**src/rtl/hilo_unit.sv**
```systemverilog
// hilo_unit: iterative multiply/divide unit that owns HI and LO.
// One shift-add or shift-subtract step per clock; MTHI/MTLO are single cycle.
module hilo_unit #(
    parameter int LARGURA = 32
) (
    input  logic               clock,
    input  logic               reset,
    input  logic               start,
    input  logic [2:0]         operacao,
    input  logic [LARGURA-1:0] opA,
    input  logic [LARGURA-1:0] opB,
    input  logic               selHiLo,
    output logic [LARGURA-1:0] HiLoData,
    output logic               ocupado,
    output logic               pronto,
    output logic               erroDiv
);

    localparam int W  = LARGURA;
    localparam int CW = $clog2(LARGURA) + 1;
    localparam logic [CW-1:0] LAST = CW'(LARGURA - 1);

    localparam logic [2:0] OP_MULT  = 3'b001;
    localparam logic [2:0] OP_MULTU = 3'b010;
    localparam logic [2:0] OP_DIV   = 3'b011;
    localparam logic [2:0] OP_DIVU  = 3'b100;
    localparam logic [2:0] OP_MTHI  = 3'b101;
    localparam logic [2:0] OP_MTLO  = 3'b110;

    typedef enum logic [1:0] {
        IDLE,
        CALC,
        FIM
    } estadoT;

    estadoT estado;
    estadoT proxEstado;

    logic [W-1:0]  hiReg;
    logic [W-1:0]  loReg;
    logic [W-1:0]  accHi;
    logic [W-1:0]  accLo;
    logic [W-1:0]  magB;
    logic [CW-1:0] count;
    logic          opDiv;
    logic          negHi;
    logic          negLo;
    logic          zeroPend;
    logic          erroReg;
    logic          prontoReg;
    logic          prontoNext;

    logic isMul;
    logic isDiv;
    logic isSigned;
    logic isMthi;
    logic isMtlo;

    // Decode the requested operation class.
    always_comb begin
        isMul    = 1'b0;
        isDiv    = 1'b0;
        isSigned = 1'b0;
        isMthi   = 1'b0;
        isMtlo   = 1'b0;
        unique case (1'b1)
            (operacao == OP_MULT): begin
                isMul    = 1'b1;
                isSigned = 1'b1;
            end
            (operacao == OP_MULTU): isMul = 1'b1;
            (operacao == OP_DIV): begin
                isDiv    = 1'b1;
                isSigned = 1'b1;
            end
            (operacao == OP_DIVU): isDiv = 1'b1;
            (operacao == OP_MTHI): isMthi = 1'b1;
            (operacao == OP_MTLO): isMtlo = 1'b1;
            default: ;
        endcase
    end

    logic         idleStart;
    logic         accOp;
    logic         divZero;
    logic         negA;
    logic         negB;
    logic [W-1:0] absA;
    logic [W-1:0] absB;

    assign idleStart = (estado == IDLE) && start;
    assign accOp     = idleStart && (isMul || isDiv);
    assign divZero   = isDiv && (opB == '0);
    assign negA      = isSigned && opA[W-1];
    assign negB      = isSigned && opB[W-1];
    assign absA      = negA ? -opA : opA;
    assign absB      = negB ? -opB : opB;

    // accHi/accLo hold the running product (hi:lo) or remainder:quotient.
    logic [W:0]   mulSum;
    logic [W:0]   divShift;
    logic [W:0]   divDiff;
    logic         divFits;
    logic [W-1:0] stepHi;
    logic [W-1:0] stepLo;

    // One iteration step: shift-add for multiply, restoring divide otherwise.
    always_comb begin
        mulSum   = {1'b0, accHi} + (accLo[0] ? {1'b0, magB} : '0);
        divShift = {accHi, accLo[W-1]};
        divDiff  = divShift - {1'b0, magB};
        divFits  = ~divDiff[W];
        if (opDiv) begin
            stepHi = divFits ? divDiff[W-1:0] : divShift[W-1:0];
            stepLo = {accLo[W-2:0], divFits};
        end else begin
            stepHi = mulSum[W:1];
            stepLo = {mulSum[0], accLo[W-1:1]};
        end
    end

    logic [2*W-1:0] prodFix;
    logic [W-1:0]   quoFix;
    logic [W-1:0]   remFix;
    logic [W-1:0]   finHi;
    logic [W-1:0]   finLo;

    // Sign correction applied when the result is committed.
    always_comb begin
        prodFix = negLo ? -{accHi, accLo} : {accHi, accLo};
        quoFix  = negLo ? -accLo : accLo;
        remFix  = negHi ? -accHi : accHi;
        finHi   = opDiv ? remFix : prodFix[2*W-1:W];
        finLo   = opDiv ? quoFix : prodFix[W-1:0];
    end

    // FSM state register.
    always_ff @(posedge clock or posedge reset) begin
        if (reset) begin
            estado <= IDLE;
        end else begin
            estado <= proxEstado;
        end
    end

    // Next state; the done pulse is raised on leaving FIM.
    always_comb begin
        proxEstado = estado;
        prontoNext = 1'b0;
        unique case (estado)
            IDLE: begin
                if (accOp) begin
                    proxEstado = divZero ? FIM : CALC;
                end
            end
            CALC: begin
                if (count == LAST) begin
                    proxEstado = FIM;
                end
            end
            FIM: begin
                proxEstado = IDLE;
                prontoNext = 1'b1;
            end
            default: proxEstado = IDLE;
        endcase
    end

    // Datapath: operand capture, iteration and HI/LO commit.
    always_ff @(posedge clock or posedge reset) begin
        if (reset) begin
            hiReg     <= '0;
            loReg     <= '0;
            accHi     <= '0;
            accLo     <= '0;
            magB      <= '0;
            count     <= '0;
            opDiv     <= 1'b0;
            negHi     <= 1'b0;
            negLo     <= 1'b0;
            zeroPend  <= 1'b0;
            erroReg   <= 1'b0;
            prontoReg <= 1'b0;
        end else begin
            prontoReg <= prontoNext;
            unique case (estado)
                IDLE: begin
                    if (accOp) begin
                        accHi    <= '0;
                        accLo    <= absA;
                        magB     <= absB;
                        count    <= '0;
                        opDiv    <= isDiv;
                        zeroPend <= divZero;
                        negLo    <= negA ^ negB;
                        negHi    <= isDiv ? negA : (negA ^ negB);
                        if (!divZero) begin
                            erroReg <= 1'b0;
                        end
                    end else if (idleStart && isMthi) begin
                        hiReg <= opA;
                    end else if (idleStart && isMtlo) begin
                        loReg <= opA;
                    end
                end
                CALC: begin
                    accHi <= stepHi;
                    accLo <= stepLo;
                    count <= count + 1'b1;
                end
                FIM: begin
                    if (zeroPend) begin
                        erroReg <= 1'b1;
                    end else begin
                        hiReg <= finHi;
                        loReg <= finLo;
                    end
                end
                default: ;
            endcase
        end
    end

    assign ocupado  = (estado == CALC) || (estado == FIM);
    assign pronto   = prontoReg;
    assign erroDiv  = erroReg;
    assign HiLoData = selHiLo ? hiReg : loReg;

endmodule

```
**config.mk**
```make
export PLATFORM = ihp-sg13g2
export DESIGN_NAME = hilo_unit
export DESIGN_NICKNAME = d
export VERILOG_FILES = /design/src/rtl/hilo_unit.sv
export SDC_FILE = /design/constraint.sdc
export NUM_CORES = 1
export LEC_CHECK = 0
export ABC_CLOCK_PERIOD_IN_PS = 3400
export BUFFER_PORTS_ARGS = -buffer_cell sg13g2_buf_2
export CAP_MARGIN = 40
export CORE_MARGIN = 35
export CORE_UTILIZATION = 40
export DETAILED_ROUTE_END_ITERATION = 12
export HOLD_SLACK_MARGIN = 0.02
export REMOVE_ABC_BUFFERS = 1
export SYNTH_ARGS = -nofsm -noshare
export SYNTH_HDL_FRONTEND = slang
export SYNTH_SLANG_ARGS = --single-unit
```
**constraint.sdc**
```tcl
create_clock -name clock -period 3.4 [get_ports clock]
set_clock_uncertainty 0.2 [all_clocks]
set_input_delay 0.17 -clock clock [delete_from_list [all_inputs] [get_ports clock]]
set_output_delay 0.17 -clock clock [all_outputs]
set_load 0.01 [all_outputs]
```
# Yosys cells after proc, flatten, opt, wreduce, memory -nomap -nowiden
# Index checks and enable logic that the tools add are counted.
# W data, S select, Z words.
# word_totals
ff_bits,174
out_inout_bits,35
# op_classes
muxes,42
n_addsub,8
n_bitwise,2
eq_ne,18
n_reduce_logical,22
# ops
operator,n
$mux W32,20
$pmux W32 S2,4
$neg A32 Y32,4
$mux W64,1
$neg A64 Y64,1
$add A32 B32 Y33,1
$sub A33 B32 Y33,1
$logic_not A32 Y1,1
$ne A2 B2 Y1 const B,7
$pmux W6 S2,1
$mux W1,10
$eq A3 B3 Y1 const B,3
$reduce_and A4 Y1,2
$logic_and A1 B1 Y1,7
$add A6 B1 Y6 const B,1
$eq A3 B2 Y1 const B,2
$eq A6 B5 Y1 const B,1
$mux W2,3
$mux W6,1
$reduce_and A2 Y1,3
$reduce_or A2 Y1,3
$reduce_and A5 Y1,1
$ne A2 B1 Y1 const B,2
$pmux W2 S2,1
other kinds (9),11

# Longest topological paths before layout
# Gate-level depths: netlist of the first run.
# depth
ltp_word,7
depth_mapped,24
ltp_nobuf,16

# Worst setup path before layout of the first run
# No wires, ideal clock.
# synth_timing
kind,register to register
start,register accHi[1]
end,register accHi[7]
stages_incl_launch_ff,25
n_path_buf,8
path_slack_ps,565
period_less_slack_ps,2835
setup_ps,128
t_arrival_ps,2507
cell_sequence,dfrbpq_1 buf_8 inv_1 a221oi_1 a221oi_1 buf_2 a21o_1 buf_2 o21ai_1 a22oi_1 buf_2 a221oi_1 buf_2 nor3_1 nor4_2 nand3_1 nand4_1 a221oi_1 buf_2 nor3_2 buf_8 buf_8 nand2_1 xor2_1 o21ai_1
# synth_via
elab_chain_len,4
word_cells_on_any_way,5
# synth_lines
item,line_no,rtl
"start, declared",41,logic [W-1:0] accHi;
"start signal, assigned",207,accHi <= stepHi;
$sub A33 B32 Y33,111,"divDiff = divShift - {1'b0, magB};"
$mux W32,114,stepHi = divFits ? divDiff[W-1:0] : divShift[W-1:0];
$mux W32 *,113,if (opDiv) begin
$pmux W32 S2 *,186,unique case (estado)
# Mark *: on every way between the ends. The rest lies on a longest branch, timed or not.
# A chain may end at the register's enable or synchronous reset.

# Worst setup path after layout of the first run
# layout_timing
start,register accLo[0]
end,register accHi[30]
# layout_via
elab_chain_len,4
# layout_lines
item,line_no,rtl
"start, declared",42,logic [W-1:0] accLo;
"start signal, assigned",190,accLo <= absA;
"start signal, assigned",208,accLo <= stepLo;
$mux W32,109,"mulSum = {1'b0, accHi} + (accLo[0] ? {1'b0, magB} : '0);"
$add A32 B32 Y33,109,
$mux W32,113,
$pmux W32 S2,186,
# Every way passes these cells.

==> impl_metrics.json, run 1 <==
{
  "status": "complete, but fails checks",
  "violations": "max-fanout violations",
  "p_leak_nw": 2440,
  "netlist_area_sq_um": 27500,
  "r2r-start": "accLo[0]",
  "nets": 2390,
  "synth-seq-area-share_pct": 31.0,
  "path_delay_family": "buffers and inverters",
  "cts_tree": "done",
  "syn_area_per_cell_sq_um": 13.1,
  "startpoint": "accLo[0]",
  "rrSetupSlack_ns": 0.26,
  "first_iter_violations": 742,
  "drc": 0,
  "ys_types": 36,
  "via_per_inst": 6.33,
  "cp_num_buf_inv": 5,
  "cpMaxStageDelayCell": "a22oi_1",
  "vdd_drop_max_mv": 25.8,
  "overflow": 0,
  "yosys-top-cells-area": "dfrbpq_1 31%, xnor2_1 8.6%, o21ai_1 7.7%, nand2_1 7.1%, buf_1 6.0%",
  "drv_fanout": 1,
  "cts_root_buf": "buf_8",
  "place_congestion": 0.507,
  "arrival_ns": 3.20,
  "timing.final.crit_share_pct": 92.5,
  "hold_viol": 0,
  "min_path_type": "input pin to flop",
  "cts_max_level": 5,
  "synth_xor_area_share_pct": 12.8,
  "cts_buffers": 49,
  "routedLengthmetal2_microns": 31100,
  "yosysMostFrequentCell": "nand2_1",
  "wl_metal4_microns": 2410,
  "crit_cells": 16,
  "finalSetupTns_ns": 0,
  "clockBufferDepth": 3,
  "cp-end-kind": "flop",
  "setup_slack_ns": 0.256,
  "power_density_nw_per_um2": 442,
  "max_cap_violations": 0,
  "cp_max_fo": 8,
  "portBuffers": 105,
  "clkTransAtPathRegs_ns": 0.03,
  "final.min_clock_period_ns": 3.14,
  "fp-row-count": 68,
  "core_sq_um": 67400,
  "crit_path_max_incr_delay_ns": 0.27,
  "num_io_pins": 106,
  "max_freq_mhz": 318,
  "top_layer": "Metal5",
  "stdcell_count": 2331,
  "rsz0062_at_grt": "no",
  "crit_chain": "buf_1, buf_1, buf_1, buf_1, buf_1, nand2_1, nor3_1, nand2_1, o21ai_1, a22oi_1, a22oi_1, nor4_1, nor3_1, a21o_1, mux2_1, o21ai_1",
  "muxShareOfSynthArea_pct": 4.94,
  "die_h_microns": 332,
  "nWellTaps": 0,
  "rr_worst_depth": 16,
  "yosysTopAreaCell": "dfrbpq_1",
  "synth_ff_type": "dfrbpq_1",
  "synth_comb_area_leader": "simple AND/OR/NAND/NOR gates",
  "place_ws_ns": 0.130,
  "area_delta_synth_final_pct": 13.0,
  "path_common_cell": "buf_1",
  "wire_per_inst_microns": 27.1,
  "postLayoutCoreUtil_pct": 46.2,
  "cp-endpoint": "accHi[30]",
  "vias": 14800,
  "placed_cells": 2172,
  "synth_compound_area_share_pct": 17.3,
  "reg2reg_to": "accHi[30]",
  "grt_pass1_vias": 14800,
  "hpwl_microns": 50900,
  "start_util_pct": 40.9,
  "whs_path_depth": 6,
  "drt-total-wl_microns": 63100,
  "synth.top_cells.by_count": "271 x nand2_1, 235 x o21ai_1, 228 x buf_1, 174 x dfrbpq_1, 165 x nor2_1",
  "ys_warn_count": 1,
  "synthDominantCellAreaShare_pct": 31.0,
  "antenna_found_initial": 0,
  "drive_gt1_share_pct": 8.41,
  "worst-setup-path-type": "flop to flop",
  "tightest_slew_ns": 0.565,
  "antenna_cells": 0,
  "worstHoldStart": "operacao[0]",
  "drv_slew": 0,
  "clkLatencyLatePin_ns": 0.38,
  "drt_first_pass_iters": 5,
  "die_w_microns": 332,
  "synth-seq-cells": 174,
  "max-slew-margin-rel_pct": 77.5,
  "synth-simple-area-share_pct": 24.4,
  "synthCells": 2110,
  "dr_wl_metal3_microns": 29600,
  "clock-sinks": 174,
  "antenna_left": 0,
  "grt_pass1_wl_microns": 97700,
  "setup_viol": 0,
  "crit_required_ns": 3.45,
  "dieArea_sq_um": 110000,
  "worstSetupStartpointType": "flop",
  "grt_usage_pct": 7.25,
  "grt_start_max_net_pins": 17
}
==> cell families (layout without fill, tap and decap cells) <==
| logic type | after synthesis | count (layout) |
|---|---|---|
| AO/OA/AOI/OAI | 487 | 487 |
| XOR/XNOR | 243 | 243 |
| buffers and inverters | 346 | 567 |
| flip-flops | 174 | 174 |
| multiplexers | 75 | 75 |
| AND/OR/NAND/NOR | 785 | 785 |
==> worst min-delay path by stage <==
stage               slack, ns        end
global placement         0.07   magB[22]
finish                   0.05   zeroPend
floorplan                0.06  loReg[13]
detailed placement       0.08  loReg[31]
global route             0.05   zeroPend
CTS                      0.03   zeroPend
==> tightest hold or removal path, cell delays in order <==
cell,delay (ns)
buf_2,0.06
nor2_1,0.04
xnor2_1,0.06
nand3_1,0.13
nand2_1,0.08
nand2_1,0.03
==> cells in the final DEF (no fill, tap or decap), types with 4 or more instances in the layout <==
cell,count
or4_1,7
nand2b_1,67
nand2_1,270
buf_16,16
nor4_1,20
buf_1,229
xnor2_1,163
dfrbpq_2,4
dlygate4sd3_1,89
inv_1,84
nand4_1,21
nor2b_1,31
a221oi_1,31
mux2_1,75
and2_1,27
dfrbpq_1,170
o21ai_1,235
xor2_1,80
nor3_1,47
nor3_2,5
buf_2,110
nand3b_1,9
nor4_2,12
buf_8,35
a21o_1,25
and3_1,6
or2_1,19
a22oi_1,50
nand3_1,65
nor2_1,165
a21oi_1,144
==> report_power, final <==
group / internal, mW / switching (mW) / total, mW
Combinational: 2.90 / 3.89 / 6.79
Sequential: 4.17 / 0.653 / 4.82
Clock: 1.41 / 0.713 / 2.12
==> per-layer routing <==
| metal | up-vias | GRT usage [%] |
|---|---|---|
| Metal4 | 4 | 0.0828 |
| Metal3 | 371 | 12.5 |
| Metal2 | 6810 | 16.8 |
| Metal5 | - | 0 |
| Metal1 | 7571 | - |
==> cell type report <==
| cell class | instances | area, sq um |
|---|---|---|
| Fill cell | 4090 | 36200 |
| Multi-Input combinational cell | 1590 | 16400 |
| Sequential cell | 174 | 8530 |
| Timing Repair Buffer | 433 | 4200 |
| Clock buffer | 49 | 1500 |
| Inverter | 71 | 388 |
| Clock inverter | 14 | 76.2 |
==> state kept, by name, indices dropped and copies added, names as in the netlist <==
name	flops
zeroPend	1
accLo	32
count	6
negHi	1
loReg	32
magB	32
estado	2
accHi	32
opDiv	1
erroDiv	1
negLo	1
hiReg	32
pronto	1
==> what timing repair did <==
item	4_1_cts	5_1_grt
endpoints found under the hold margin	137	0
hold buffers	89	0
setup buffers	0	7
endpoints found under the setup margin	0	35
gates resized for setup	0	13
==> through the flow <==
step                power, mW  cell area [sq um]  hold slack [ns]
finish                   13.7              31100           0.0540
global route             14.7              31100           0.0484
CTS                      13.7              31000           0.0270
detailed placement       11.4              28000           0.0781
global placement         11.3              28000           0.0712
floorplan                9.38              25300           0.0619
No activity file was read; power rests on OpenSTA's default activity.
==> inputs of run 2 (changes only) <==
CORE_UTILIZATION = 34   (was 40)
HOLD_SLACK_MARGIN = 0.1   (was 0.02)
==> run 2 against run 1 <==
Effect of this change: the run still ends with max-fanout violations unresolved; largest power group unchanged; register-to-register slack worse by 0.07 ns; clock power is 39% higher; first-iteration DRC count is 12% higher; global-route usage is 0.54 points lower; sequential power is 1% higher; critical path depth is 3 higher; sequential share of layout area is 0.82 points lower; maximum frequency is 3.2% lower; largest cell class unchanged; critical endpoint is now magB[31]; flip-flop and latch count stayed put; critical path type is now input pin to flop.
==> impl_metrics.json, run 2 (synthesis results as in run 1) <==
{
  "start_util_pct": 34.6,
  "num_io_pins": 106,
  "postLayoutCoreUtil_pct": 40.3,
  "first_iter_violations": 829,
  "via_per_inst": 6.34,
  "drv_slew": 0,
  "cp-endpoint": "magB[31]",
  "clkTransAtPathRegs_ns": 0.02,
  "mostFrequentLayoutCell": "nand2_1",
  "reg2reg_to": "accHi[30]",
  "die_h_microns": 355,
  "violations": "max-fanout violations",
  "vias": 14900,
  "nets": 2414,
  "hold_slack_ns": 0.0926,
  "clock-sinks": 174,
  "min_path_type": "flop to flop",
  "dr_wl_metal3_microns": 34700,
  "stdcell_count": 2355,
  "place_congestion": 0.531,
  "timing.final.crit_share_pct": 95.5,
  "rr_worst_depth": 19,
  "wire_per_inst_microns": 28.2,
  "overflow": 0,
  "portBuffers": 105,
  "design_area_sq_um": 32000,
  "p_leak_nw": 3160,
  "r2r-start": "accHi[1]",
  "drive_gt1_share_pct": 8.07,
  "max_cap_violations": 0,
  "placed_cells": 2177,
  "final.min_clock_period_ns": 3.25,
  "fp-row-count": 74,
  "grt_usage_pct": 6.71,
  "cts_buffers": 49,
  "final_cell_mix": "271 x nand2_1, 241 x buf_1, 235 x o21ai_1",
  "setup_viol": 0,
  "fin_total_pwr_mw": 14.7,
  "dieArea_sq_um": 126000,
  "cts_tree": "done",
  "hold_viol": 0,
  "cp_max_fo": 4,
  "status": "complete, but fails checks",
  "die_w_microns": 355,
  "max_freq_mhz": 308,
  "nWellTaps": 0,
  "clockBufferDepth": 3,
  "grt_pass1_wl_microns": 102000,
  "max-slew-margin-rel_pct": 73.2,
  "drc": 0,
  "worst-setup-path-type": "input pin to flop",
  "worstSetupStartpointType": "input pin",
  "antenna_cells": 0,
  "grt_start_max_net_pins": 17,
  "hpwl_microns": 53000,
  "nFillCells": 4967,
  "crit_required_ns": 3.36,
  "cts_max_level": 5,
  "routedLengthmetal2_microns": 29900,
  "tightest_slew_ns": 0.673,
  "arrival_ns": 3.21,
  "drt-total-wl_microns": 66500,
  "core_sq_um": 79500,
  "antenna_left": 0,
  "vdd_drop_max_mv": 13.7,
  "wl_metal4_microns": 1900,
  "grt_pass1_vias": 15200,
  "rrSetupSlack_ns": 0.19,
  "rsz0062_at_grt": "yes",
  "cp-end-kind": "flop",
  "drt_first_pass_iters": 5,
  "startpoint": "opB[1]",
  "area_delta_synth_final_pct": 16.4,
  "power_density_nw_per_um2": 460,
  "dpl_cell_area_sq_um": 28000,
  "clkLatencyLatePin_ns": 0.29,
  "cts_root_buf": "buf_16",
  "antenna_found_initial": 0,
  "drv_fanout": 1
}
-- run 2: cell types whose count changed in the layout (fill, tap and decap cells not counted), sizes merged --
| cell | before | now |
|---|---|---|
| buf | 393 | 407 |
| dlygate4sd3 | 89 | 99 |
-- run 2: final cells by class --
cell class / count / area, sq um / share of cell area (%)
Sequential cell: 174 / 8520 / 26.6
Clock inverter: 14 / 76.2 / 0.238
Inverter: 71 / 386 / 1.21
Timing Repair Buffer: 457 / 4440 / 13.9
Multi-Input combinational cell: 1590 / 16400 / 51.2
Clock buffer: 49 / 2220 / 6.94
-- run 2: report_power, final --
part	total [mW]	switching, mW	internal, mW
Clock	2.95	0.847	2.10
Combinational	6.92	4.00	2.92
Sequential	4.87	0.695	4.17
Total	14.7	5.55	9.19
-- run 2: what timing repair did --
| item | CTS | global route |
|---|---|---|
| resized for setup | 0 | 4 |
| setup endpoints to repair | 0 | 49 |
| setup buffers | 0 | 16 |
| hold buffers | 99 | 0 |
| hold endpoints to repair | 137 | 0 |
-- run 2: how the worst min path moves through the flow --
stage / start / endpoint / slack, ns / cells past startpoint
floorplan: loReg[13] / loReg[13] / 0.06 / 2
global placement: magB[22] / magB[22] / 0.07 / 2
detailed placement: loReg[31] / loReg[31] / 0.08 / 2
CTS: zeroPend / zeroPend / 0.10 / 2
global route: hiReg[6] / hiReg[6] / 0.12 / 2
finish: magB[21] / magB[21] / 0.09 / 2
-- run 2: per-layer routing --
metal,up-vias,part of all wire (%),global-route usage [%]
Metal5,-,0.021,0
Metal4,2,2.9,0.0596
Metal3,366,52,12.7
Metal2,6944,45,14.2
Metal1,7624,-,-
-- run 2: critical path: stages --
cell	delay, ns
dlygate4sd3_1	0.36
buf_2	0.10
nor4_2	0.18
and4_2	0.26
nand4_1	0.12
or4_1	0.21
nor4_2	0.15
nand3b_1	0.18
nor4_2	0.16
nand3_1	0.16
nor3_2	0.12
nand2b_2	0.09
nor3_2	0.11
nand2b_2	0.07
or2_1	0.16
o21ai_1	0.10
nand2_1	0.06
dlygate4sd3_1	0.38
o21ai_1	0.07
-- run 2: through the flow --
stage / TNS (ns) / setup WS (ns)
2_1_floorplan: -64.16 / -0.936
3_3_place_gp: 0 / 0.181
3_5_place_dp: 0 / 0.108
4_1_cts: 0 / 0.0161
5_1_grt: -0.0842 / -0.0726
6_report: 0 / 0.153
==> inputs of run 3 (changes only) <==
==> constraint.sdc (replaced) <==
create_clock -name clock -period 3.4 [get_ports clock]
set_clock_uncertainty 0.2 [all_clocks]
set_input_delay 0.68 -clock clock [delete_from_list [all_inputs] [get_ports clock]]
set_output_delay 0.68 -clock clock [all_outputs]
set_load 0.01 [all_outputs]
==> run 3 against run 2 <==
Effect of this change: the run still ends with max-fanout violations unresolved; setup slack better by 0.047 ns; non-clock buffer count is 90 lower; via count is 2.6% lower; cell area is 4.6% lower; first-iteration DRC count is 12% lower; maximum frequency is 1.5% higher; largest cell class unchanged; highest routed layer is now Metal4.
==> impl_metrics.json, run 3 (synthesis results as in run 1) <==
{
  "p_switching_mw": 5.45,
  "stdcell_count": 2265,
  "worstSetupStartpointType": "flop",
  "die_h_microns": 355,
  "dpl_cell_area_sq_um": 28100,
  "worstHoldStart": "loReg[6]",
  "reg2reg_to": "accHi[14]",
  "clock-sinks": 174,
  "sw_frac_of_total_pct": 37.4,
  "core_sq_um": 79500,
  "fin_total_pwr_mw": 14.6,
  "cp_max_fo": 8,
  "drv_fanout": 1,
  "rrSetupSlack_ns": 0.20,
  "num_io_pins": 106,
  "grt_pass1_vias": 14700,
  "antenna_cells": 0,
  "cts_root_buf": "buf_16",
  "cts_buffers": 49,
  "tightest_slew_ns": 0.730,
  "p_int_mw": 9.11,
  "cp-end-kind": "flop",
  "clkLatencyLatePin_ns": 0.30,
  "crit_chain": "inv_1, a221oi_1, a221oi_1, a21o_1, o21ai_1, a22oi_1, a221oi_1, buf_2, nor3_1, nor4_2, nand3_1, nand4_1, a221oi_1, nor3_2, buf_8, buf_2, nand2_1, xor2_1, o21ai_1",
  "antenna_left": 0,
  "rr_worst_depth": 19,
  "max-slew-margin-rel_pct": 70.9,
  "mostFrequentLayoutCell": "nand2_1",
  "p_leak_nw": 3230,
  "timing.final.crit_share_pct": 94.1,
  "worst-setup-path-type": "flop to flop",
  "setup_viol": 0,
  "first_iter_violations": 728,
  "min_path_type": "flop to flop",
  "nWellTaps": 0,
  "drt-total-wl_microns": 65300,
  "status": "complete, but fails checks",
  "fp-row-count": 74,
  "grt_pass1_wl_microns": 99700,
  "final.min_clock_period_ns": 3.20,
  "area_delta_synth_final_pct": 11.1,
  "grt_start_max_net_pins": 17,
  "wire_per_inst_microns": 28.8,
  "antenna_found_initial": 0,
  "crit_required_ns": 3.35,
  "dieArea_sq_um": 126000,
  "die_w_microns": 355,
  "drc": 0,
  "grt_usage_pct": 6.59,
  "place_ws_ns": 0.0665,
  "clkTransAtPathRegs_ns": 0.02,
  "cp-endpoint": "accHi[14]",
  "max_freq_mhz": 313,
  "setup_slack_ns": 0.200,
  "p_comb_share_pct": 46.3,
  "hpwl_microns": 53000,
  "overflow": 0,
  "vias": 14500,
  "path_common_cell": "a221oi_1",
  "crit_path_max_incr_delay_ns": 0.26,
  "max_cap_violations": 0,
  "finalSetupTns_ns": 0,
  "startpoint": "accHi[1]",
  "drv_slew": 0,
  "power_density_nw_per_um2": 476,
  "hold_slack_ns": 0.0943,
  "clockBufferDepth": 3,
  "seqPwrFrac_pct": 33.5,
  "drt_first_pass_iters": 5,
  "arrival_ns": 3.15,
  "hold_viol": 0,
  "vdd_drop_max_mv": 12.8,
  "placed_cells": 2187,
  "r2r-start": "accHi[1]",
  "final_cell_mix": "271 x nand2_1, 240 x buf_1, 235 x o21ai_1",
  "via_per_inst": 6.42,
  "clkPwrFrac_pct": 20.2,
  "place_congestion": 0.531,
  "start_util_pct": 34.6,
  "postLayoutCoreUtil_pct": 38.5,
  "violations": "max-fanout violations",
  "cpMaxStageDelayCell": "dfrbpq_1",
  "cts_max_level": 5,
  "nets": 2324,
  "portBuffers": 105,
  "design_area_sq_um": 30600,
  "cts_tree": "done",
  "drive_gt1_share_pct": 8.34
}
-- run 3: cell count changes in the layout (fill, tap and decap cells not counted), sizes merged --
cell	before	now
dlygate4sd3	99	9
-- run 3: cell type report --
| type | instances | area (sq um) |
|---|---|---|
| Clock inverter | 14 | 76.2 |
| Sequential cell | 174 | 8520 |
| Fill cell | 5057 | 48900 |
| Multi-Input combinational cell | 1590 | 16400 |
| Timing Repair Buffer | 367 | 2990 |
| Clock buffer | 49 | 2220 |
| Inverter | 71 | 386 |
-- run 3: worst min-delay path by stage --
stage / endpoint / cells after the start
after floorplan: loReg[13] / 2
after global placement: magB[22] / 2
after detailed placement: loReg[29] / 2
after CTS: loReg[6] / 2
after global routing: loReg[6] / 2
final: loReg[6] / 2
-- run 3: routing by layer --
metal	share of wire [%]	global-route usage [%]	wire length, microns
Metal2	44	13.9	28900
Metal3	53	12.5	34400
Metal4	3.0	0.0232	1960
Metal5	0	0	0
-- run 3: what timing repair did --
action	CTS	global route
endpoints found under the hold margin	9	0
gates resized for setup	0	1
endpoints found under the setup margin	0	36
setup buffers	0	6
hold buffers	9	0
-- run 3: power groups by stage --
| stage | Sequential (mW) | Combinational (mW) | Clock [mW] |
|---|---|---|---|
| after floorplan | 4.97 | 4.41 | 0 |
| after global placement | 4.86 | 6.40 | 0 |
| after detailed placement | 4.89 | 6.55 | 0 |
| after CTS | 4.87 | 6.64 | 2.95 |
| after global routing | 4.98 | 7.45 | 3.04 |
| final | 4.88 | 6.74 | 2.94 |
-- run 3: critical path, delay by kind of cell, from the launching register on --
family	cells	cell delay [ns]
xor gates and xnor gates	1	0.11
buffers and inverters	4	0.49
and+or+nand+nor	6	0.74
DFF	1	0.26
AOI/OAI and AO/OA	8	1.23
